The PDK used here is IHP SG13G2 with a modified .lib file: the timing, capacitance and power values were changed, while the .lef, .gds and wire RC files are unchanged. All results below are for the modified .lib, and differ from what the original PDK gives.

==> config.mk <==
export PLATFORM = ihp-sg13g2
export DESIGN_NAME = dram_cmd_decoder
export DESIGN_NICKNAME = d
export VERILOG_FILES = /design/src/rtl/dram_cmd_pkg.sv /design/src/rtl/dram_cmd_timer.sv /design/src/rtl/dram_cmd_decoder.sv
export SDC_FILE = /design/constraint.sdc
export NUM_CORES = 1
export LEC_CHECK = 0
export BUFFER_PORTS_ARGS = -buffer_cell sg13g2_buf_2
export CORE_MARGIN = 35
export CORE_UTILIZATION = 54
export CTS_BUF_LIST = sg13g2_buf_4
export DETAILED_ROUTE_END_ITERATION = 12
export LIB_FILES = /design/modified/sg13g2_stdcell_typ_1p20V_25C.lib
export PLACE_DENSITY = 0.91
export SLEW_MARGIN = 20
export SYNTH_ARGS = -nofsm -noshare
export SYNTH_HDL_FRONTEND = slang
export SYNTH_HIERARCHICAL = 1
export SYNTH_SLANG_ARGS = --single-unit
==> constraint.sdc <==
create_clock -name clk -period 1.1 [get_ports clk]
set_clock_uncertainty 0.05 [all_clocks]
set_input_delay 0.055 -clock clk [delete_from_list [all_inputs] [get_ports clk]]
set_output_delay 0.055 -clock clk [all_outputs]
set_load 0.05 [all_outputs]
==> src/rtl/dram_cmd_pkg.sv <==
// Shared command/pin/state tables for the DRAM command bus decoder.
// Also used by controller-side state machines so both ends agree.
package dram_cmd_pkg;

  typedef enum logic [2:0] {
    CMD_NOP = 3'd0,
    CMD_ACT = 3'd1,
    CMD_RD  = 3'd2,
    CMD_WR  = 3'd3,
    CMD_PRE = 3'd4,
    CMD_REF = 3'd5,
    CMD_MRS = 3'd6,
    CMD_ILL = 3'd7
  } cmd_e;

  localparam logic [2:0] PIN_NOP = 3'b111;
  localparam logic [2:0] PIN_ACT = 3'b011;
  localparam logic [2:0] PIN_RD  = 3'b101;
  localparam logic [2:0] PIN_WR  = 3'b100;
  localparam logic [2:0] PIN_PRE = 3'b010;
  localparam logic [2:0] PIN_REF = 3'b000;
  localparam logic [2:0] PIN_MRS = 3'b001;
  localparam logic [2:0] PIN_ILL = 3'b110;

  typedef enum logic [1:0] {
    ST_CLOSED   = 2'd0,
    ST_OPEN     = 2'd1,
    ST_REF_BUSY = 2'd2
  } bank_st_e;

  function automatic cmd_e decode(
    input logic       cs_n,
    input logic [2:0] rcw
  );
    cmd_e c;
    c = CMD_NOP;
    if (!cs_n) begin
      case (rcw)
        PIN_NOP: c = CMD_NOP;
        PIN_ACT: c = CMD_ACT;
        PIN_RD:  c = CMD_RD;
        PIN_WR:  c = CMD_WR;
        PIN_PRE: c = CMD_PRE;
        PIN_REF: c = CMD_REF;
        PIN_MRS: c = CMD_MRS;
        default: c = CMD_ILL;
      endcase
    end
    return c;
  endfunction

endpackage

==> src/rtl/dram_cmd_timer.sv <==
// Loadable down-counter; done strikes on the cycle the count leaves 1.
// zero reports an expired (or saturated) counter.
module dram_cmd_timer #(
  parameter int               CNT_W   = 16,
  parameter logic [CNT_W-1:0] RST_VAL = '0
) (
  input  logic             clk,
  input  logic             rst_n,
  input  logic             load,
  input  logic [CNT_W-1:0] load_val,
  input  logic             en,
  output logic             done,
  output logic             zero
);

  logic [CNT_W-1:0] count;

  assign zero = (count == '0);
  assign done = en && !load
             && (count == CNT_W'(1));

  always_ff @(posedge clk) begin
    if (!rst_n) begin
      count <= RST_VAL;
    end else if (load) begin
      count <= load_val;
    end else if (en && !zero) begin
      count <= count - 1'b1;
    end
  end

endmodule

==> src/rtl/dram_cmd_decoder.sv <==
// DRAM command bus receiver: decode, bank/refresh tracking, violations.
// Optional REF_INTERVAL_CHECK_EN adds the viol_refi interval monitor.
module dram_cmd_decoder
  import dram_cmd_pkg::*;
#(
  parameter int T_RFC      = 104,
  parameter int T_REFI_MAX = 7800,
  parameter int CNT_W      = 16
) (
  input  logic             clk,
  input  logic             rst_n,
  input  logic             CS,
  input  logic             RAS,
  input  logic             CAS,
  input  logic             WE,
  output logic             cmd_valid,
  output logic [2:0]       cmd_code,
  output logic             row_open,
  output logic             ref_busy,
  output logic             ref_done,
  output logic [CNT_W-1:0] ref_count,
  output logic             viol_cmd,
  output logic             viol_state,
  output logic             viol_illegal
`ifdef REF_INTERVAL_CHECK_EN
  ,
  output logic             viol_refi
`endif
);

  bank_st_e state, state_nxt;
  cmd_e     cmd;
  logic     accept_ref;
  logic     set_cmd;
  logic     set_state;
  logic     rfc_done;
  logic     unused_rfc_zero;

  assign cmd      = decode(CS, {RAS, CAS, WE});
  assign row_open = (state == ST_OPEN);
  assign ref_busy = (state == ST_REF_BUSY);

  dram_cmd_timer #(
    .CNT_W (CNT_W)
  ) u_rfc (
    .clk      (clk),
    .rst_n    (rst_n),
    .load     (accept_ref),
    .load_val (CNT_W'(T_RFC)),
    .en       (ref_busy),
    .done     (rfc_done),
    .zero     (unused_rfc_zero)
  );

  always_comb begin
    state_nxt  = state;
    accept_ref = 1'b0;
    set_cmd    = 1'b0;
    set_state  = 1'b0;
    unique case (state)
      ST_CLOSED: begin
        unique case (1'b1)
          cmd == CMD_ACT: state_nxt = ST_OPEN;
          cmd == CMD_REF: begin
            state_nxt  = ST_REF_BUSY;
            accept_ref = 1'b1;
          end
          cmd == CMD_RD,
          cmd == CMD_WR:  set_state = 1'b1;
          default: ;
        endcase
      end
      ST_OPEN: begin
        unique case (1'b1)
          cmd == CMD_PRE: state_nxt = ST_CLOSED;
          cmd == CMD_ACT,
          cmd == CMD_REF,
          cmd == CMD_MRS: set_state = 1'b1;
          default: ;
        endcase
      end
      ST_REF_BUSY: begin
        set_cmd = (cmd != CMD_NOP);
        if (rfc_done) state_nxt = ST_CLOSED;
      end
      default: state_nxt = ST_CLOSED;
    endcase
  end

  always_ff @(posedge clk) begin
    if (!rst_n) begin
      state        <= ST_CLOSED;
      cmd_valid    <= 1'b0;
      cmd_code     <= 3'd0;
      ref_done     <= 1'b0;
      ref_count    <= '0;
      viol_cmd     <= 1'b0;
      viol_state   <= 1'b0;
      viol_illegal <= 1'b0;
    end else begin
      state        <= state_nxt;
      cmd_valid    <= (cmd != CMD_NOP);
      cmd_code     <= cmd;
      ref_done     <= rfc_done;
      if (accept_ref) ref_count <= ref_count + 1'b1;
      viol_cmd     <= viol_cmd | set_cmd;
      viol_state   <= viol_state | set_state;
      viol_illegal <= viol_illegal
                    | (cmd == CMD_ILL);
    end
  end

`ifdef REF_INTERVAL_CHECK_EN
  // Down-count from T_REFI_MAX+1; reaching zero means the gap was exceeded.
  localparam logic [CNT_W-1:0] REFI_TOP =
    CNT_W'(T_REFI_MAX + 1);

  logic refi_zero;
  logic unused_refi_done;

  dram_cmd_timer #(
    .CNT_W   (CNT_W),
    .RST_VAL (REFI_TOP)
  ) u_refi (
    .clk      (clk),
    .rst_n    (rst_n),
    .load     (accept_ref),
    .load_val (REFI_TOP),
    .en       (!ref_busy),
    .done     (unused_refi_done),
    .zero     (refi_zero)
  );

  always_ff @(posedge clk) begin
    if (!rst_n) viol_refi <= 1'b0;
    else        viol_refi <= viol_refi | refi_zero;
  end
`endif

endmodule

==> ihp-sg13g2_excerpts/config.mk <==
# From ihp-sg13g2/config.mk (excerpt)
# A value set with ?= is a default, which the design's own settings replace.
export DONT_USE_CELLS += \
sg13g2_lgcp_1 \
sg13g2_sighold \
sg13g2_slgcp_1 \
sg13g2_dfrbp_2
export IO_PLACER_V ?= Metal2
export IO_PLACER_H ?= Metal3
export MIN_ROUTING_LAYER    ?= Metal2
export MAX_ROUTING_LAYER    ?= Metal5
==> ihp-sg13g2_excerpts/tech.lef <==
# From ihp-sg13g2/lef/sg13g2_tech.lef (excerpt)
LAYER Metal2
  TYPE ROUTING ;
  DIRECTION VERTICAL ;
  PITCH 0.48 ;
  WIDTH 0.20 ;
END Metal2
LAYER Metal3
  TYPE ROUTING ;
  DIRECTION HORIZONTAL ;
  PITCH 0.42 ;
  WIDTH 0.20 ;
END Metal3
LAYER Metal4
  TYPE ROUTING ;
  DIRECTION VERTICAL ;
  PITCH 0.48 ;
  WIDTH 0.20 ;
END Metal4
LAYER Metal5
  TYPE ROUTING ;
  DIRECTION HORIZONTAL ;
  PITCH 0.42 ;
  WIDTH 0.20 ;
END Metal5
# From ihp-sg13g2/lef/sg13g2_stdcell.lef (excerpt)
SITE CoreSite
  CLASS CORE ;
  SIZE 0.48 BY 3.78 ;
END CoreSite
==> ihp-sg13g2_excerpts/setRC.tcl <==
# From ihp-sg13g2/setRC.tcl (excerpt)
# kohm/um and pF/um, for estimates until the routed wires are extracted.
set_layer_rc -layer Metal2 -resistance 2.53519E-03 -capacitance 1.69121E-04
set_layer_rc -layer Metal3 -resistance 1.54329E-03 -capacitance 1.82832E-04
set_layer_rc -layer Metal4 -resistance 6.31424E-04 -capacitance 1.66454E-04
set_layer_rc -layer Metal5 -resistance 6.84051E-04 -capacitance 8.57431E-05
set_wire_rc -signal -resistance 2.07259E-03 -capacitance 1.73072E-04
set_wire_rc -clock -resistance 2.48603E-03 -capacitance 1.44812E-04
==> ihp-sg13g2_excerpts/modified/cells.lib <==
/* modified .lib: these are not the original PDK's values */
/* Excerpt of the modified library that the flow read. Cells: for some kinds of gate, the type with
   the most total area after synthesis (run 1). Some cells of the worst setup path after synthesis
   (run 1) are included. Delay tables are given for some arcs of that path, cut to the rows and
   columns near its slews and loads. Of an arc's conditions, only those that set its delay on the
   path are kept. The other tables are samples, cut to their first index points. Everything else is
   left out. */
/* /design/modified/sg13g2_stdcell_typ_1p20V_25C.lib (modified) */
library (sg13g2_stdcell_typ_1p20V_25C) {
  delay_model : table_lookup;
  capacitive_load_unit (1,pf);
  leakage_power_unit : "1pW";
  time_unit : "1ns";
  voltage_unit : "1V";
  nom_voltage : 1.2;
  power_lut_template (POWER_7x7ds1) {
    variable_1 : input_transition_time;
    variable_2 : total_output_net_capacitance;
  }
  lu_table_template (TIMING_DELAY_7x7ds1) {
    variable_1 : input_net_transition;
    variable_2 : total_output_net_capacitance;
  }
  power_lut_template (passive_POWER_7x1ds1) {
    variable_1 : input_transition_time;
  }
  cell (sg13g2_a21oi_1) {
    area : 9.072;
    cell_leakage_power : 218.651;
    pin (Y) {
      direction : "output";
      function : "!((A1*A2)+B1)";
      timing () {
        related_pin : "A1";
        timing_sense : negative_unate;
        timing_type : combinational;
        cell_rise (TIMING_DELAY_7x7ds1) {
          index_1 ("0.0186, 0.0966, 0.174");
          index_2 ("0.001, 0.0234, 0.039");
          values ( \
            "0.0473793, 0.18049, 0.271423", \
            "0.0733743, 0.213274, 0.304635", \
            "0.087604, 0.240837, 0.333361" \
          );
        }
      }
      internal_power () {
        related_pin : "B1";
        rise_power (POWER_7x7ds1) {
          index_1 ("0.0186, 0.0966, 0.174");
          index_2 ("0.001, 0.0234");
          values ( \
            "0.00313079, 0.00375545", \
            "0.0030478, 0.00340801", \
            "0.00326279, 0.00330114" \
          );
        }
      }
    }
    pin (A1) {
      direction : "input";
      capacitance : 0.00322489;
    }
    pin (A2) {
      direction : "input";
      capacitance : 0.00326295;
    }
    pin (B1) {
      direction : "input";
      capacitance : 0.00307977;
    }
  }
  cell (sg13g2_and2_1) {
    area : 9.072;
    cell_leakage_power : 205.039;
    pin (X) {
      direction : "output";
      function : "(A*B)";
      timing () {
        related_pin : "A";
        timing_sense : positive_unate;
        timing_type : combinational;
        cell_rise (TIMING_DELAY_7x7ds1) {
          index_1 ("0.0186, 0.0966, 0.174");
          index_2 ("0.001, 0.0234, 0.039");
          values ( \
            "0.051712, 0.105364, 0.139452", \
            "0.07682, 0.131231, 0.16526", \
            "0.0932966, 0.148352, 0.182557" \
          );
        }
      }
    }
    pin (A) {
      direction : "input";
      capacitance : 0.00226288;
    }
    pin (B) {
      direction : "input";
      capacitance : 0.00225715;
    }
  }
  cell (sg13g2_buf_1) {
    area : 7.2576;
    cell_leakage_power : 115.833;
    pin (X) {
      direction : "output";
      function : "A";
      timing () {
        related_pin : "A";
        timing_sense : positive_unate;
        timing_type : combinational;
        cell_rise (TIMING_DELAY_7x7ds1) {
          index_1 ("0.0186, 0.0966");
          index_2 ("0.001, 0.0234, 0.039");
          values ( \
            "0.0332996, 0.0772611, 0.106457", \
            "0.0555928, 0.0999828, 0.129226" \
          );
        }
      }
    }
    pin (A) {
      direction : "input";
      capacitance : 0.00212759;
    }
  }
  cell (sg13g2_dfrbpq_1) {
    area : 48.9888;
    cell_leakage_power : 633.04;
    pin (Q) {
      direction : "output";
      function : "IQ";
      timing () {
        related_pin : "CLK";
        timing_sense : non_unate;
        timing_type : rising_edge;
        cell_rise (TIMING_DELAY_7x7ds1) {
          index_1 ("0.0186, 0.0966, 0.174");
          index_2 ("0.001, 0.0234");
          values ( \
            "0.115671, 0.163951", \
            "0.143473, 0.192179", \
            "0.162468, 0.211085" \
          );
        }
      }
    }
    pin (CLK) {
      direction : "input";
      capacitance : 0.00332362;
      internal_power () {
        rise_power (passive_POWER_7x1ds1) {
          index_1 ("0.0186, 0.0966, 0.174");
          values ( \
            "0.0100526, 0.00970106, 0.00972508" \
          );
        }
      }
    }
    pin (D) {
      direction : "input";
      capacitance : 0.00170354;
    }
    pin (RESET_B) {
      direction : "input";
      capacitance : 0.00610399;
    }
    ff (IQ,IQN) {
      clear : "RESET_B'";
      clocked_on : "CLK";
      next_state : "D";
    }
  }
  cell (sg13g2_inv_1) {
    area : 5.4432;
    cell_leakage_power : 70.5636;
    pin (Y) {
      direction : "output";
      function : "!(A)";
      timing () {
        related_pin : "A";
        timing_sense : negative_unate;
        timing_type : combinational;
        cell_rise (TIMING_DELAY_7x7ds1) {
          index_1 ("0.0186, 0.0966");
          index_2 ("0.001, 0.0234, 0.039");
          values ( \
            "0.0185082, 0.0764072, 0.115323", \
            "0.0358501, 0.114641, 0.155108" \
          );
        }
      }
    }
    pin (A) {
      direction : "input";
      capacitance : 0.00306817;
    }
  }
  cell (sg13g2_mux2_1) {
    area : 18.144;
    cell_leakage_power : 406.459;
    pin (X) {
      direction : "output";
      function : "(!S*A0)+(S*A1)";
    }
    pin (A0) {
      direction : "input";
      capacitance : 0.00239127;
    }
    pin (A1) {
      direction : "input";
      capacitance : 0.00248076;
    }
    pin (S) {
      direction : "input";
      capacitance : 0.00434327;
    }
  }
  cell (sg13g2_mux2_2) {
    area : 19.9584;
    pin (X) {
      direction : "output";
      function : "(!S*A0)+(S*A1)";
      timing () {
        related_pin : "S";
        timing_sense : negative_unate;
        timing_type : combinational;
        when : "(A0 * !A1)";
        cell_rise (TIMING_DELAY_7x7ds1) {
          index_1 ("0.0966, 0.174, 0.3294");
          index_2 ("0.001, 0.0468");
          values ( \
            "0.181968, 0.269829", \
            "0.20562, 0.293373", \
            "0.239006, 0.32686" \
          );
        }
      }
    }
    pin (A0) {
      direction : "input";
      capacitance : 0.00238399;
    }
    pin (A1) {
      direction : "input";
      capacitance : 0.00247273;
    }
    pin (S) {
      direction : "input";
      capacitance : 0.00433627;
    }
  }
  cell (sg13g2_nand3_1) {
    area : 9.072;
    cell_leakage_power : 149.086;
    pin (Y) {
      direction : "output";
      function : "!(A*B*C)";
    }
    pin (A) {
      direction : "input";
      capacitance : 0.00290857;
    }
    pin (B) {
      direction : "input";
      capacitance : 0.00303958;
    }
    pin (C) {
      direction : "input";
      capacitance : 0.00300896;
    }
  }
  cell (sg13g2_nand4_1) {
    area : 10.8864;
    pin (Y) {
      direction : "output";
      function : "!(A*B*C*D)";
      timing () {
        related_pin : "B";
        timing_sense : negative_unate;
        timing_type : combinational;
        cell_fall (TIMING_DELAY_7x7ds1) {
          index_1 ("0.0966, 0.174");
          index_2 ("0.001, 0.0234, 0.039");
          values ( \
            "0.113612, 0.329033, 0.472866", \
            "0.135177, 0.364566, 0.509457" \
          );
        }
      }
    }
    pin (A) {
      direction : "input";
      capacitance : 0.00289974;
    }
    pin (B) {
      direction : "input";
      capacitance : 0.00304044;
    }
    pin (C) {
      direction : "input";
      capacitance : 0.00305936;
    }
    pin (D) {
      direction : "input";
      capacitance : 0.00302933;
    }
  }
  cell (sg13g2_nor2_1) {
    area : 7.2576;
    cell_leakage_power : 154.238;
    pin (Y) {
      direction : "output";
      function : "!(A+B)";
    }
    pin (A) {
      direction : "input";
      capacitance : 0.00264539;
    }
    pin (B) {
      direction : "input";
      capacitance : 0.00253958;
    }
  }
  cell (sg13g2_nor2b_1) {
    area : 9.072;
    pin (Y) {
      direction : "output";
      function : "!(A+!B_N)";
      timing () {
        related_pin : "B_N";
        timing_sense : positive_unate;
        timing_type : combinational;
        cell_rise (TIMING_DELAY_7x7ds1) {
          index_1 ("0.0186, 0.0966, 0.174, 0.3294, 0.6408");
          index_2 ("0.001, 0.0234, 0.039, 0.0648, 0.108");
          values ( \
            "0.0589503, 0.166623, 0.240255, 0.361917, 0.565747", \
            "0.0864518, 0.194328, 0.268186, 0.389971, 0.593778", \
            "0.104131, 0.212155, 0.285986, 0.40786, 0.611795", \
            "0.129281, 0.237958, 0.311962, 0.433861, 0.637621", \
            "0.163736, 0.274971, 0.348674, 0.47076, 0.674684" \
          );
        }
      }
    }
    pin (A) {
      direction : "input";
      capacitance : 0.00254343;
    }
    pin (B_N) {
      direction : "input";
      capacitance : 0.00197136;
    }
  }
  cell (sg13g2_o21ai_1) {
    area : 9.072;
    cell_leakage_power : 231.751;
    pin (Y) {
      direction : "output";
      function : "!((A1+A2)*B1)";
      timing () {
        related_pin : "A1";
        timing_sense : negative_unate;
        timing_type : combinational;
        cell_rise (TIMING_DELAY_7x7ds1) {
          index_1 ("0.0186, 0.0966, 0.174");
          index_2 ("0.001, 0.0234");
          values ( \
            "0.0661731, 0.221391", \
            "0.0943948, 0.253472", \
            "0.112745, 0.280927" \
          );
        }
      }
      internal_power () {
        related_pin : "B1";
        rise_power (POWER_7x7ds1) {
          index_1 ("0.0186, 0.0966, 0.174");
          index_2 ("0.001, 0.0234");
          values ( \
            "0.00179519, 0.00233957", \
            "0.00163261, 0.00208938", \
            "0.00178979, 0.00193604" \
          );
        }
      }
    }
    pin (A1) {
      direction : "input";
      capacitance : 0.00276467;
    }
    pin (A2) {
      direction : "input";
      capacitance : 0.00273929;
    }
    pin (B1) {
      direction : "input";
      capacitance : 0.0026319;
    }
  }
  cell (sg13g2_or2_1) {
    area : 9.072;
    cell_leakage_power : 147.066;
    pin (X) {
      direction : "output";
      function : "(A+B)";
      timing () {
        related_pin : "A";
        timing_sense : positive_unate;
        timing_type : combinational;
        cell_rise (TIMING_DELAY_7x7ds1) {
          index_1 ("0.0186, 0.0966");
          index_2 ("0.001, 0.0234, 0.039");
          values ( \
            "0.0400204, 0.0868621, 0.1177", \
            "0.0664066, 0.11362, 0.144495" \
          );
        }
      }
    }
    pin (A) {
      direction : "input";
      capacitance : 0.001975;
    }
    pin (B) {
      direction : "input";
      capacitance : 0.0018377;
    }
  }
  cell (sg13g2_tiehi) {
    area : 7.2576;
    cell_leakage_power : 92.9058;
    pin (L_HI) {
      direction : "output";
      function : "1";
    }
  }
  cell (sg13g2_xor2_1) {
    area : 14.5152;
    cell_leakage_power : 182.969;
    pin (X) {
      direction : "output";
      function : "(A^B)";
      timing () {
        related_pin : "A";
        timing_sense : non_unate;
        timing_type : combinational;
        cell_rise (TIMING_DELAY_7x7ds1) {
          index_1 ("0.0186, 0.0966");
          index_2 ("0.001, 0.0234");
          values ( \
            "0.046981, 0.152534", \
            "0.0698717, 0.179014" \
          );
        }
      }
    }
    pin (A) {
      direction : "input";
      capacitance : 0.00488348;
    }
    pin (B) {
      direction : "input";
      capacitance : 0.00436527;
    }
  }
}
The following results are with the modified .lib, not the original.
* Word-level counts from Yosys, hierarchy flattened
Index checks and enable logic that the tools add are counted.
Operators by class: $add $sub $neg 2, eq/ne operators 19, mux-type cells 14, bitwise gates (word level) 4, reduce and logical (&&, ||, !) cells 14
Operators by type and width (count):
- $eq A3 B3 Y1 const B | 7
- $pmux W3 S7 | 1
- $add A16 B1 Y16 const B | 1
- $eq A16 B1 Y1 const B | 1
- $logic_not A16 Y1 | 1
- $sub A16 B1 Y16 const B | 1
- $mux W7 | 2
- $eq A3 B2 Y1 const B | 4
- $eq A3 B1 Y1 const B | 2
- $pmux W2 S3 | 1
- $mux W1 | 5
- $mux W2 | 2
- $pmux W2 S2 | 1
- $reduce_or A2 Y1 | 2
- $logic_and A1 B1 Y1 | 3
- $logic_not A3 Y1 | 1
- $mux W3 | 1
- $ne A3 B3 Y1 const B | 1
- $or A1 B1 Y1 | 3
- $reduce_and A3 Y1 | 1
- $reduce_bool A3 Y1 | 1
- $reduce_or A3 Y1 | 1
- $eq A2 B1 Y1 const B | 1
- $eq A2 B2 Y1 const B | 1
- 7 further kinds | 8
Storage, ports and cells: register bits after elaboration 42, input bits 6, output and inout port bits 26, word-level logic and storage cells 63

* Depth between registers and ports, before layout
Gate-level depths: netlist (run 1).
depth after elaboration 11, depth in mapped cells 8, mapped depth without buffers 7

* Cells and area by module
Netlist (run 1), hierarchy kept.
Modules (own cells, without submodules):
- dram_cmd_decoder | instances 1, cells an instance 144, area each 2414.9 um2, seq. area each 1273.7 um2
- dram_cmd_timer | instances 1, cells an instance 134, area each 1934.1 um2, seq. area each 783.8 um2

* Least setup slack after synthesis (run 1)
Ideal clock, no wire load.
kind flip-flop to flip-flop, start reg state[1], end reg u_rfc.count[13], library setup time 0.095 ns, data arrival time 1.265 ns, required time 0.955 ns, path slack -0.310 ns, cell stages (with the launch flop) 6, buffers on the path 0, clock period less this slack 1.410 ns, cell sequence dfrbpq_1 nor2b_1 nor2b_1 nand4_1 mux2_2 nand3_1
Between the ends: elaborated cells between the ends (all ways) 5, those cells by class eq/ne (1); mux (1); reduce/logical (3)
RTL lines:
- start, declared | RTL line dram_cmd_decoder.sv:31 | bank_st_e state, state_nxt;
- start signal, assigned | RTL line dram_cmd_decoder.sv:101 | state <= state_nxt;
- $eq A2 B2 Y1 | RTL line dram_cmd_decoder.sv:41 | assign ref_busy = (state == ST_REF_BUSY);
- named net ref_busy | RTL line dram_cmd_decoder.sv:19 | output logic ref_busy,
- $logic_and A1 B1 Y1 | RTL line dram_cmd_timer.sv:27 | end else if (en && !zero) begin
- end signal, assigned | RTL line dram_cmd_timer.sv:26 | count <= load_val;
- end signal, assigned | RTL line dram_cmd_timer.sv:28 | count <= count - 1'b1;
- end, declared | RTL line dram_cmd_timer.sv:16 | logic [CNT_W-1:0] count;
The timed path passes the listed nets, and every way through them passes these cells. A chain may end at the register's enable or synchronous reset.

* Worst setup path in the final report (run 1)
start reg u_rfc.count[8], end reg state[1]
Between the ends: cells in the longest elaborated chain, start to end 4
RTL lines:
- $eq A16 B1 Y1 | RTL line dram_cmd_timer.sv:20 | && (count == CNT_W'(1));
- $logic_and A1 B1 Y1 | RTL line dram_cmd_timer.sv:20
- named net rfc_done | RTL line dram_cmd_decoder.sv:36 | logic rfc_done;
- $ne A2 B2 Y1 (no line)
- $reduce_and A3 Y1 (no line)
The timed path passes the listed nets, and every way through them passes these cells.

* Use of the excerpt's cells after synthesis (run 1)
Cells by type:
- dfrbpq_1 | count 42, area 2057.5 um2
- a21oi_1 | count 29, area 263.1 um2
- o21ai_1 | count 26, area 235.9 um2
- mux2_1 | count 10, area 181.4 um2
- nor2_1 | count 21, area 152.4 um2
- and2_1 | count 14, area 127.0 um2
- nand3_1 | count 14, area 127.0 um2
- inv_1 | count 18, area 98.0 um2
- nand4_1 | count 8, area 87.1 um2
- buf_1 | count 10, area 72.6 um2
- or2_1 | count 6, area 54.4 um2
- nor2b_1 | count 5, area 45.4 um2
- xor2_1 | count 3, area 43.5 um2
- mux2_2 | count 1, area 20.0 um2
- tiehi | count 2, area 14.5 um2
- other types (17) | count 69, area 769.2 um2
- total | count 278, area 4349.0 um2

* Slew, load and delay along the worst setup path after synthesis (run 1)
Ideal clock, no wire load.
Start of the path: kind flip-flop to flip-flop, clock arrival at the launching flip-flop 0.0000 ns
Arc by arc:
- dfrbpq_1 | pins CLK -> Q, edge in and out rise -> rise, slew at the input 0.0000 ns, output load 0.0145 pF, arc delay 0.1380 ns
- nor2b_1 | pins B_N -> Y, edge in and out rise -> rise, slew at the input 0.0510 ns, output load 0.0760 pF, arc delay 0.4262 ns
- nor2b_1 | pins B_N -> Y, edge in and out rise -> rise, slew at the input 0.5168 ns, output load 0.0171 pF, arc delay 0.2292 ns
- nand4_1 | pins B -> Y, edge in and out rise -> fall, slew at the input 0.1312 ns, output load 0.0086 pF, arc delay 0.1984 ns
- mux2_2 | pins S -> X, edge in and out fall -> rise, slew at the input 0.1801 ns, output load 0.0029 pF, arc delay 0.2106 ns
- nand3_1 | pins A -> Y, edge in and out rise -> fall, slew at the input 0.0343 ns, output load 0.0017 pF, arc delay 0.0626 ns
End of the path: data arrival time 1.2652 ns, required time 0.9550 ns, path slack -0.3102 ns

The following results are with the modified .lib, not the original.
==> impl_metrics.yaml, run 1 <==
sta:
  worstMarginPinSlew_ns: 0.241
  setup_viol: 0
  drv_fanout: 0
  hold_viol: 0
  period_minus_slack_ns: 1.05
  maxSlewViolCount: 0
  slew_headroom_pct: 90.4
  fmax_mhz: 948
  period_share_pct: 95.9
  hold_ws_ns: 0.0258
pwr:
  p_leak_nw: 274
  powerDensity_nw_per_um2: 585
  ir_drop_uv: 4570
  p_total_mw: 3.16
setup_path:
  cpPeakStageDelay_ns: 0.19
  crit_path_end_kind: "flip-flop"
  critPathArrivalTime_ns: 1.06
  crit_top_cell: "nor4_2"
  crit_fanout: 5
  critical_path.slowest_cell: "nor4_2"
  worst-path-buf-inv: 0
  cp-start-kind: "flip-flop"
  r2r_setup_slack_ns: 0.05
  cp.required_ns: 1.11
  crit_family: "simple AND/OR/NAND/NOR gates"
  reg2reg_depth: 6
  reg2reg_from: "u_rfc/count[8]$_SDFFE_PN0P_"
  r2r_end: "state[1]$_SDFFE_PN0P_"
  path_cells: "nor4_2, and2_1, nand3_1, nor4_2, nand2b_1, a21oi_1"
  critPathKind: "reg2reg"
hold_path:
  hold_end: "cmd_valid$_SDFF_PN0_"
  hp-start: "RAS"
  hold_path.class: "in2reg"
  worstHoldPathCells: 2
clocking:
  clk_pin_slew_worst_paths_ns: 0.04
  cts_made_buffers: 9
  tritoncts: "built"
  cts-root-buf: "buf_4"
  clock_sinks: 42
  cts_htree_levels: 3
  cts_buffer_depth: 2
  clk_latency_ns: 0.15
drt:
  detail-route-antenna-nets: 0
  viasPerCell: 5.72
  drt_iter0_drc: 172
  wl_per_cell_um: 21.7
  via_count: 2276
  drt_wl_total_um: 8640
  firstDrtPassIters: 5
  drc: 0
logic_synthesis:
  syn_inst: 278
  synth_warnings: 4
  synth.top_cell.area_share_pct: 47.3
  synth.avg_cell_area_um2: 15.6
  synth_cell_type_count: 32
  ys_ff_latch: 42
  synth.yosys.seq_area_share_pct: 47.3
  synth_area_leader_cell: "dfrbpq_1"
  synth_area_um2: 4350
  ys_top_cells_by_area: "dfrbpq_1 47%, a21oi_1 6.0%, o21ai_1 5.4%, mux2_1 4.2%, nor2_1 3.5%"
finish:
  nFillCells: 356
  fin_util_pct: 69.5
  drive_above_1_share_pct: 15.3
  design_area_um2: 5400
  final_nets: 400
  insertedDiodeCount: 0
  seq_area_um2: 2060
  syn2layout_area_growth_pct: 24.1
  multiInputGateArea_um2: 2090
grt:
  grt.total_usage_pct: 4.44
  gr-usage-metal2_pct: 12.0
  grt_pass1_vias: 2076
  antenna_found_initial: 0
  grt_max_degree: 9
  grt_pass1_wl_um: 13200
  overflow: 0
  grt.metal4_usage_pct: 0
  grt_busiest_layer: "Metal2"
  use_metal3_pct: 6.42
floorplan:
  tapCellCount: 0
  fp.dieH_um: 160
  fp.coreArea_um2: 7760
  die_w_um: 160
  initial_utilization_pct: 56.0
  ios: 32
  die-area_um2: 25500
  rows: 23
place:
  placed_area_um2: 5120
  io_buffers: 31
  gp_congestion: 0.509
  hpwl_um: 6450
outcome:
  status: "complete, no violations"
flow_run:
  maxCapViolations: 0
==> through the flow <==
step	cells	worst slack (ns)	TNS, ns
detailed placement	378	0.0135	0
floorplan	333	-0.0544	-0.0960
global placement	378	0.0698	0
global route	398	-0.0151	-0.0151
finish	398	0.0454	0
CTS	394	0.0000703	0
==> layout make-up <==
type	instances	share of cell area (%)
clock buffers	15	4.03
tie cells	58	7.80
flip-flops and latches	42	38.2
repair buffers	62	9.51
inverters	18	1.82
multi-input cells	203	38.7
==> synthesized netlist by cell type <==
| master | number |
|---|---|
| nor4_1 | 7 |
| a21o_1 | 1 |
| nor3_1 | 13 |
| xnor2_1 | 2 |
| and3_1 | 2 |
| mux2_1 | 10 |
| inv_1 | 18 |
| nand3b_1 | 1 |
| a21oi_1 | 29 |
| or4_1 | 1 |
| buf_2 | 1 |
| nor4_2 | 4 |
| o21ai_1 | 26 |
| a21oi_2 | 1 |
| buf_8 | 1 |
| tielo | 1 |
| nand2_1 | 12 |
| nor2_1 | 21 |
| a22oi_1 | 2 |
| dfrbpq_1 | 42 |
| tiehi | 2 |
| nand4_1 | 8 |
| or3_1 | 3 |
| mux2_2 | 1 |
| xor2_1 | 3 |
| nor2b_1 | 5 |
| nand2b_1 | 10 |
| and4_1 | 7 |
| and2_1 | 14 |
| or2_1 | 6 |
| nand3_1 | 14 |
| buf_1 | 10 |
==> layout by cell type, fill, tap and decap left out, drive strengths merged <==
cell | Yosys | layout
a21o | 1 | 1
a21oi | 30 | 30
a22oi | 2 | 2
and2 | 14 | 14
and3 | 2 | 2
and4 | 7 | 7
buf | 12 | 77
dfrbpq | 42 | 42
inv | 18 | 18
mux2 | 11 | 11
nand2 | 12 | 12
nand2b | 10 | 10
nand3 | 14 | 14
nand3b | 1 | 1
nand4 | 8 | 8
nor2 | 21 | 21
nor2b | 5 | 5
nor3 | 13 | 13
nor4 | 11 | 11
o21ai | 26 | 26
or2 | 6 | 6
or3 | 3 | 3
or4 | 1 | 1
tiehi | 2 | 45
tielo | 1 | 13
xnor2 | 2 | 2
xor2 | 3 | 3
==> repair_timing <==
item | 4_1_cts | 5_1_grt
setup buffers | 1 | 4
resized for setup | 1 | 2
endpoints found under the setup margin | 1 | 17
pin swaps | 2 | 2
hold buffers | 0 | 0
cloned | 0 | 0
==> where the power goes <==
| group | internal [mW] | total, mW | switching, mW |
|---|---|---|---|
| Sequential | 1.94 | 1.97 | 0.0294 |
| Clock | 0.424 | 0.835 | 0.411 |
| Combinational | 0.137 | 0.357 | 0.220 |
| Total | 2.50 | 3.16 | 0.660 |
==> metal layers <==
metal   wire length, um  vias up  part of all wire [%]
Metal5                0        -                     0
Metal1                -     1189                     -
Metal2             4760     1013                    55
Metal4              343        0                   4.0
Metal3             3540       74                    41
==> logic make-up after synthesis <==
kind of cell	after synthesis	share of synthesized area, %
AND/OR/NAND/NOR	128	28.6
other	3	0.501
AO/OA/AOI/OAI	59	12.6
flip-flops	42	47.3
XOR/XNOR	5	1.67
multiplexers	11	4.63
buffers and inverters	30	4.67
==> state kept, by name (all words and copies together), names as in the netlist <==
name	count
viol_illegal	1
ref_done	1
cmd_valid	1
ref_count	16
viol_state	1
state	2
u_rfc/count	16
cmd_code	3
viol_cmd	1
==> worst max-delay path by stage <==
stage,start,to,slack [ns],depth (start not counted)
6_report,u_rfc/count[8]$_SDFFE_PN0P_,state[1]$_SDFFE_PN0P_,0.05,6
5_1_grt,u_rfc/count[8]$_SDFFE_PN0P_,state[1]$_SDFFE_PN0P_,-0.02,6
4_1_cts,state[1]$_SDFFE_PN0P_,state[1]$_SDFFE_PN0P_,0.00007,7
3_5_place_dp,state[1]$_SDFFE_PN0P_,state[1]$_SDFFE_PN0P_,0.01,7
3_3_place_gp,state[1]$_SDFFE_PN0P_,ref_count[15]$_SDFFE_PN0P_,0.07,4
2_1_floorplan,state[1]$_SDFFE_PN0P_,u_rfc/count[13]$_SDFFE_PN0P_,-0.05,5
Note: power is estimated with default switching activity, not from simulation.
==> run 2: changes to the inputs <==
CORE_UTILIZATION = 64   (was 54)
PLACE_DENSITY = 0.95   (was 0.91)
clock period = 1.23 ns   (was 1.1 ns; I/O delays follow)
The following results are with the modified .lib, not the original.
==> run 2 against run 1 <==
Net effect:
- register-to-register slack improved by 0.03 ns
- critical endpoint is now ref_count[15]$_SDFFE_PN0P_
- design area decreased by 1.2%
- critical path type unchanged
- sequential share of layout area increased by 0.43 points
- combinational power decreased by 11%
- non-clock buffer count decreased by 7
- first-iteration DRC count decreased by 0.58%
- largest power group unchanged
==> impl_metrics.yaml, run 2 (synthesized netlist as in run 1, its figures left out) <==
outcome:
  status: "complete, no violations"
floorplan:
  rows: 21
  die_w_um: 152
  tapCellCount: 0
  ios: 32
  fp.dieH_um: 152
  fp.coreArea_um2: 6520
  initial_utilization_pct: 66.8
  die-area_um2: 23200
clocking:
  clk_latency_ns: 0.15
  cts_made_buffers: 9
  cts_setup_buffers: 0
  cts-root-buf: "buf_4"
  tritoncts: "built"
  clk_pin_slew_worst_paths_ns: 0.03
  cts_buffer_depth: 2
  clock_sinks: 42
  cts_htree_levels: 3
sta:
  period_minus_slack_ns: 1.16
  setup_tns_ns: 0
  slew_headroom_pct: 90.3
  rsz0062_at_grt: "yes"
  maxSlewViolCount: 0
  drv_fanout: 0
  period_share_pct: 94.3
  fmax_mhz: 862
  worstMarginPinSlew_ns: 0.244
  hold_viol: 0
  setup_viol: 0
grt:
  overflow: 0
  grt.total_usage_pct: 5.11
  grt_pass1_wl_um: 14000
  grt_max_degree: 9
  grt_pass1_vias: 2192
  antenna_found_initial: 0
finish:
  nFillCells: 265
  syn2layout_area_growth_pct: 22.6
  final_common_cell: "tiehi"
  multiInputGateArea_um2: 2070
  fin_cells: 391
  top_regs: "ref_count (16), u_rfc/count (16), cmd_code (3)"
  drive_above_1_share_pct: 13.8
  seq_area_um2: 2060
  insertedDiodeCount: 0
  design_area_um2: 5330
  final_cell_mix: "45 x tiehi, 42 x dfrbpq_1, 31 x buf_2"
  final_nets: 393
setup_path:
  crit_path_end_kind: "flip-flop"
  reg2reg_from: "state[0]$_SDFFE_PN0P_"
  cp-start-kind: "flip-flop"
  reg2reg_depth: 5
  cp.required_ns: 1.24
  r2r_end: "ref_count[15]$_SDFFE_PN0P_"
  critPathArrivalTime_ns: 1.17
  critPathKind: "reg2reg"
  crit_fanout: 6
  r2r_setup_slack_ns: 0.07
place:
  io_buffers: 31
  dp_cells: 375
  hpwl_um: 6840
  placed_area_um2: 5090
  gp_congestion: 0.520
drt:
  via_count: 2249
  viasPerCell: 5.75
  drt_wl_total_um: 8830
  detail-route-antenna-nets: 0
  drc: 0
  firstDrtPassIters: 4
  wl_per_cell_um: 22.6
  drt_iter0_drc: 171
pwr:
  ir_drop_uv: 4910
  p_total_mw: 2.81
  powerDensity_nw_per_um2: 527
  p_leak_nw: 154
flow_run:
  maxCapViolations: 0
hold_path:
  hold_path.class: "in2reg"
  worstHoldPathCells: 2
  hold_end: "cmd_valid$_SDFF_PN0_"
  hp-start: "RAS"
==> run 2: cell type report <==
class / instances / share of cell area, %
multi-input combinational: 203 / 38.9
sequential: 42 / 38.6
timing repair buffer: 55 / 8.71
tie: 58 / 7.89
clock buffer: 15 / 4.08
inverter: 18 / 1.84
==> run 2: repair_timing <==
item                       4_1_cts  5_1_grt
hold buffers                     1        0
resized for setup                0        1
setup endpoints to repair        0        4
hold endpoints to repair         1        0
==> run 2: layer usage <==
metal	wire length (um)	track usage (%)
Metal5	49	0
Metal2	4760	13.8
Metal4	447	0
Metal3	3570	7.36
==> run 2: metrics by stage <==
step | setup slack [ns] | utilization (%) | hold WS, ns
6_report | 0.0705 | 81.8 | 0.0332
5_1_grt | -0.00462 | 81.8 | 0.0311
4_1_cts | 0.0793 | 81.8 | 0.0243
3_5_place_dp | 0.102 | 78.2 | 0.149
3_3_place_gp | 0.154 | 78.2 | 0.147
2_1_floorplan | 0.0202 | - | 0.0918
==> run 2: worst max-delay path: stages, from the launching register on <==
cell,delay (ns)
dfrbpq_1,0.16
nor4_2,0.14
buf_1,0.10
nand3_1,0.21
nor4_1,0.17
mux2_1,0.23
==> run 2: worst max path at each step <==
stage                                      from                           end  slack (ns)  cells past startpoint
after CTS                 state[1]$_SDFFE_PN0P_  u_rfc/count[13]$_SDFFE_PN0P_        0.08                      5
after floorplan           state[1]$_SDFFE_PN0P_  u_rfc/count[13]$_SDFFE_PN0P_        0.02                      5
after detailed placement  state[1]$_SDFFE_PN0P_    ref_count[14]$_SDFFE_PN0P_        0.10                      5
after global placement    state[0]$_SDFFE_PN0P_    ref_count[11]$_SDFFE_PN0P_        0.15                      5
final                     state[0]$_SDFFE_PN0P_    ref_count[15]$_SDFFE_PN0P_        0.07                      5
after global routing      state[1]$_SDFFE_PN0P_   u_rfc/count[5]$_SDFFE_PN0P_      -0.005                      8
==> run 2: power breakdown <==
part	internal, mW	switching, mW
clock	0.379	0.355
sequential	1.73	0.0261
combinational	0.122	0.196
==> run 3: changes to the inputs <==
ABC_AREA = 1   (was unset)
The following results are with the modified .lib, not the original.
==> run 3 against run 2 <==
Net effect:
- sequential power barely moved
- first-iteration DRC count down 2.9%
- final cell count rose by 13%
- sequential share of layout area shrank 0.70 points
==> impl_metrics.yaml, run 3 <==
logic_synthesis:
  synth.top_cell.area_share_pct: 46.4
  syn_inst: 326
  synth.yosys.seq_area_share_pct: 46.4
  synth_cell_type_count: 31
  ys_top_cells_by_area: "dfrbpq_1 46%, nor2_1 12%, nor3_1 7.4%, inv_1 6.9%, a21oi_1 4.3%"
  ys_ff_latch: 42
  synth.most_common_cell: "nor2_1"
  synth_ff_type: "dfrbpq_1"
  synth_area_leader_cell: "dfrbpq_1"
  synth_area_um2: 4430
  synth.avg_cell_area_um2: 13.6
  synthTopCellsByCount: "74 x nor2_1, 56 x inv_1, 42 x dfrbpq_1"
  synth_warnings: 4
floorplan:
  fp.coreArea_um2: 6590
  ios: 32
  die-area_um2: 23500
  initial_utilization_pct: 67.3
  tapCellCount: 0
  rows: 21
  fp.dieH_um: 153
  die_w_um: 153
drt:
  via_count: 2283
  top_layer: "Metal4"
  drc: 0
  routed-wl-metal3_um: 3400
  viasPerCell: 5.19
  drt_wl_total_um: 8590
  drt_iter0_drc: 166
  detail-route-antenna-nets: 0
  wl_per_cell_um: 19.5
  metal2_length_um: 4890
  metal4_length_um: 302
  firstDrtPassIters: 4
sta:
  worstMarginPinSlew_ns: 0.206
  drv_fanout: 0
  period_share_pct: 94.0
  setup_viol: 0
  hold_viol: 0
  period_minus_slack_ns: 1.16
  maxSlewViolCount: 0
  slew_headroom_pct: 91.8
  fmax_mhz: 865
grt:
  grt_pass1_vias: 2188
  overflow: 0
  grt_max_degree: 9
  antenna_found_initial: 0
  grt.total_usage_pct: 4.88
  grt_pass1_wl_um: 13400
setup_path:
  r2r_end: "u_rfc/count[13]$_SDFFE_PN0P_"
  reg2reg_depth: 11
  critPathKind: "reg2reg"
  critPathArrivalTime_ns: 1.17
  r2r_setup_slack_ns: 0.07
  cp-start-kind: "flip-flop"
  reg2reg_from: "u_rfc/count[0]$_SDFFE_PN0P_"
  crit_fanout: 8
  cp.required_ns: 1.24
  crit_path_end_kind: "flip-flop"
clocking:
  cts_buffer_depth: 2
  clk_latency_ns: 0.14
  cts_made_buffers: 9
  tritoncts: "built"
  clock_sinks: 42
  clk_pin_slew_worst_paths_ns: 0.03
  cts_htree_levels: 3
  cts-root-buf: "buf_4"
finish:
  final_common_cell: "nor2_1"
  syn2layout_area_growth_pct: 22.5
  insertedDiodeCount: 0
  drive_above_1_share_pct: 16.1
  nFillCells: 237
  top_regs: "ref_count (16), u_rfc/count (16), cmd_code (3)"
  final_nets: 442
  fin_util_pct: 82.4
  design_area_um2: 5430
  final_cell_mix: "73 x nor2_1, 56 x inv_1, 45 x tiehi"
hold_path:
  hp-start: "CS"
  worstHoldPathCells: 3
  hold_end: "cmd_code[0]$_SDFF_PN0_"
  hold_path.class: "in2reg"
pwr:
  powerDensity_nw_per_um2: 549
  p_leak_nw: 161
  ir_drop_uv: 7100
place:
  io_buffers: 31
  placed_area_um2: 5150
  gp_congestion: 0.489
  hpwl_um: 6610
outcome:
  status: "complete, no violations"
flow_run:
  maxCapViolations: 0
run 3: stage by stage:
step                      hold slack [ns]  TNS (ns)  power, mW  cells  setup WS, ns
after floorplan                    0.0811         0       2.15    381        0.0836
after global placement              0.156         0       2.23    420        0.0982
after detailed placement            0.156         0       2.25    420       0.00813
after CTS                         0.00308         0       2.97    436        0.0551
after global routing               0.0323  -0.00389       3.10    440      -0.00389
final                              0.0368         0       2.98    440        0.0740
run 3: final cells by class:
| cell class | instances | area (um2) | area share [%] |
|---|---|---|---|
| Tie cell | 58 | 421 | 7.75 |
| Multi-Input combinational cell | 217 | 1980 | 36.4 |
| Clock buffer | 15 | 218 | 4.01 |
| Timing Repair Buffer | 51 | 441 | 8.12 |
| Sequential cell | 42 | 2060 | 37.9 |
| Inverter | 57 | 316 | 5.81 |
run 3: worst max-delay path, stage by stage (launching register included):
cell and delay [ns]:
dfrbpq_1 0.16, nor2_2 0.09, nand2_2 0.09, nor3_2 0.12, nand2_2 0.08, nor3_2 0.08
nor2_2 0.06, nor2_2 0.07, buf_1 0.11, nor2_1 0.05, nor2_1 0.06, nor2_1 0.04
run 3: layer usage:
metal,up-vias,global-route usage (%)
Metal4,0,0
Metal2,990,13.2
Metal1,1225,-
Metal3,68,7.00
Metal5,-,0
run 3: logic make-up after synthesis:
| logic type | after synthesis | share of synthesized area [%] |
|---|---|---|
| AO/OA/AOI/OAI | 27 | 5.85 |
| XOR/XNOR | 8 | 2.62 |
| buffers and inverters | 64 | 8.84 |
| flip-flops | 42 | 46.4 |
| other | 3 | 0.491 |
| AND/OR/NAND/NOR | 182 | 35.8 |
run 3: worst max-delay path by stage:
stage                                      from                            to  slack [ns]  cells after the start
finish              u_rfc/count[0]$_SDFFE_PN0P_  u_rfc/count[13]$_SDFFE_PN0P_        0.07                     11
global route        u_rfc/count[0]$_SDFFE_PN0P_  u_rfc/count[13]$_SDFFE_PN0P_      -0.004                     11
CTS                   ref_count[1]$_SDFFE_PN0P_    ref_count[14]$_SDFFE_PN0P_        0.06                      8
detailed placement    ref_count[3]$_SDFFE_PN0P_    ref_count[14]$_SDFFE_PN0P_       0.008                      8
global placement      ref_count[1]$_SDFFE_PN0P_    ref_count[14]$_SDFFE_PN0P_         0.1                      8
floorplan             ref_count[1]$_SDFFE_PN0P_    ref_count[14]$_SDFFE_PN0P_        0.08                      8
run 3: timing repair:
item | 4_1_cts | 5_1_grt
resized for setup | 0 | 4
pin swaps | 1 | 3
gates cloned | 0 | 0
hold buffers | 0 | 1
endpoints found under the setup margin | 1 | 16
setup buffers | 1 | 3
hold endpoints to repair | 0 | 4
run 3: power by group:
| group | internal (mW) | switching [mW] |
|---|---|---|
| clock network | 0.379 | 0.344 |
| logic | 0.205 | 0.287 |
| registers | 1.74 | 0.0228 |
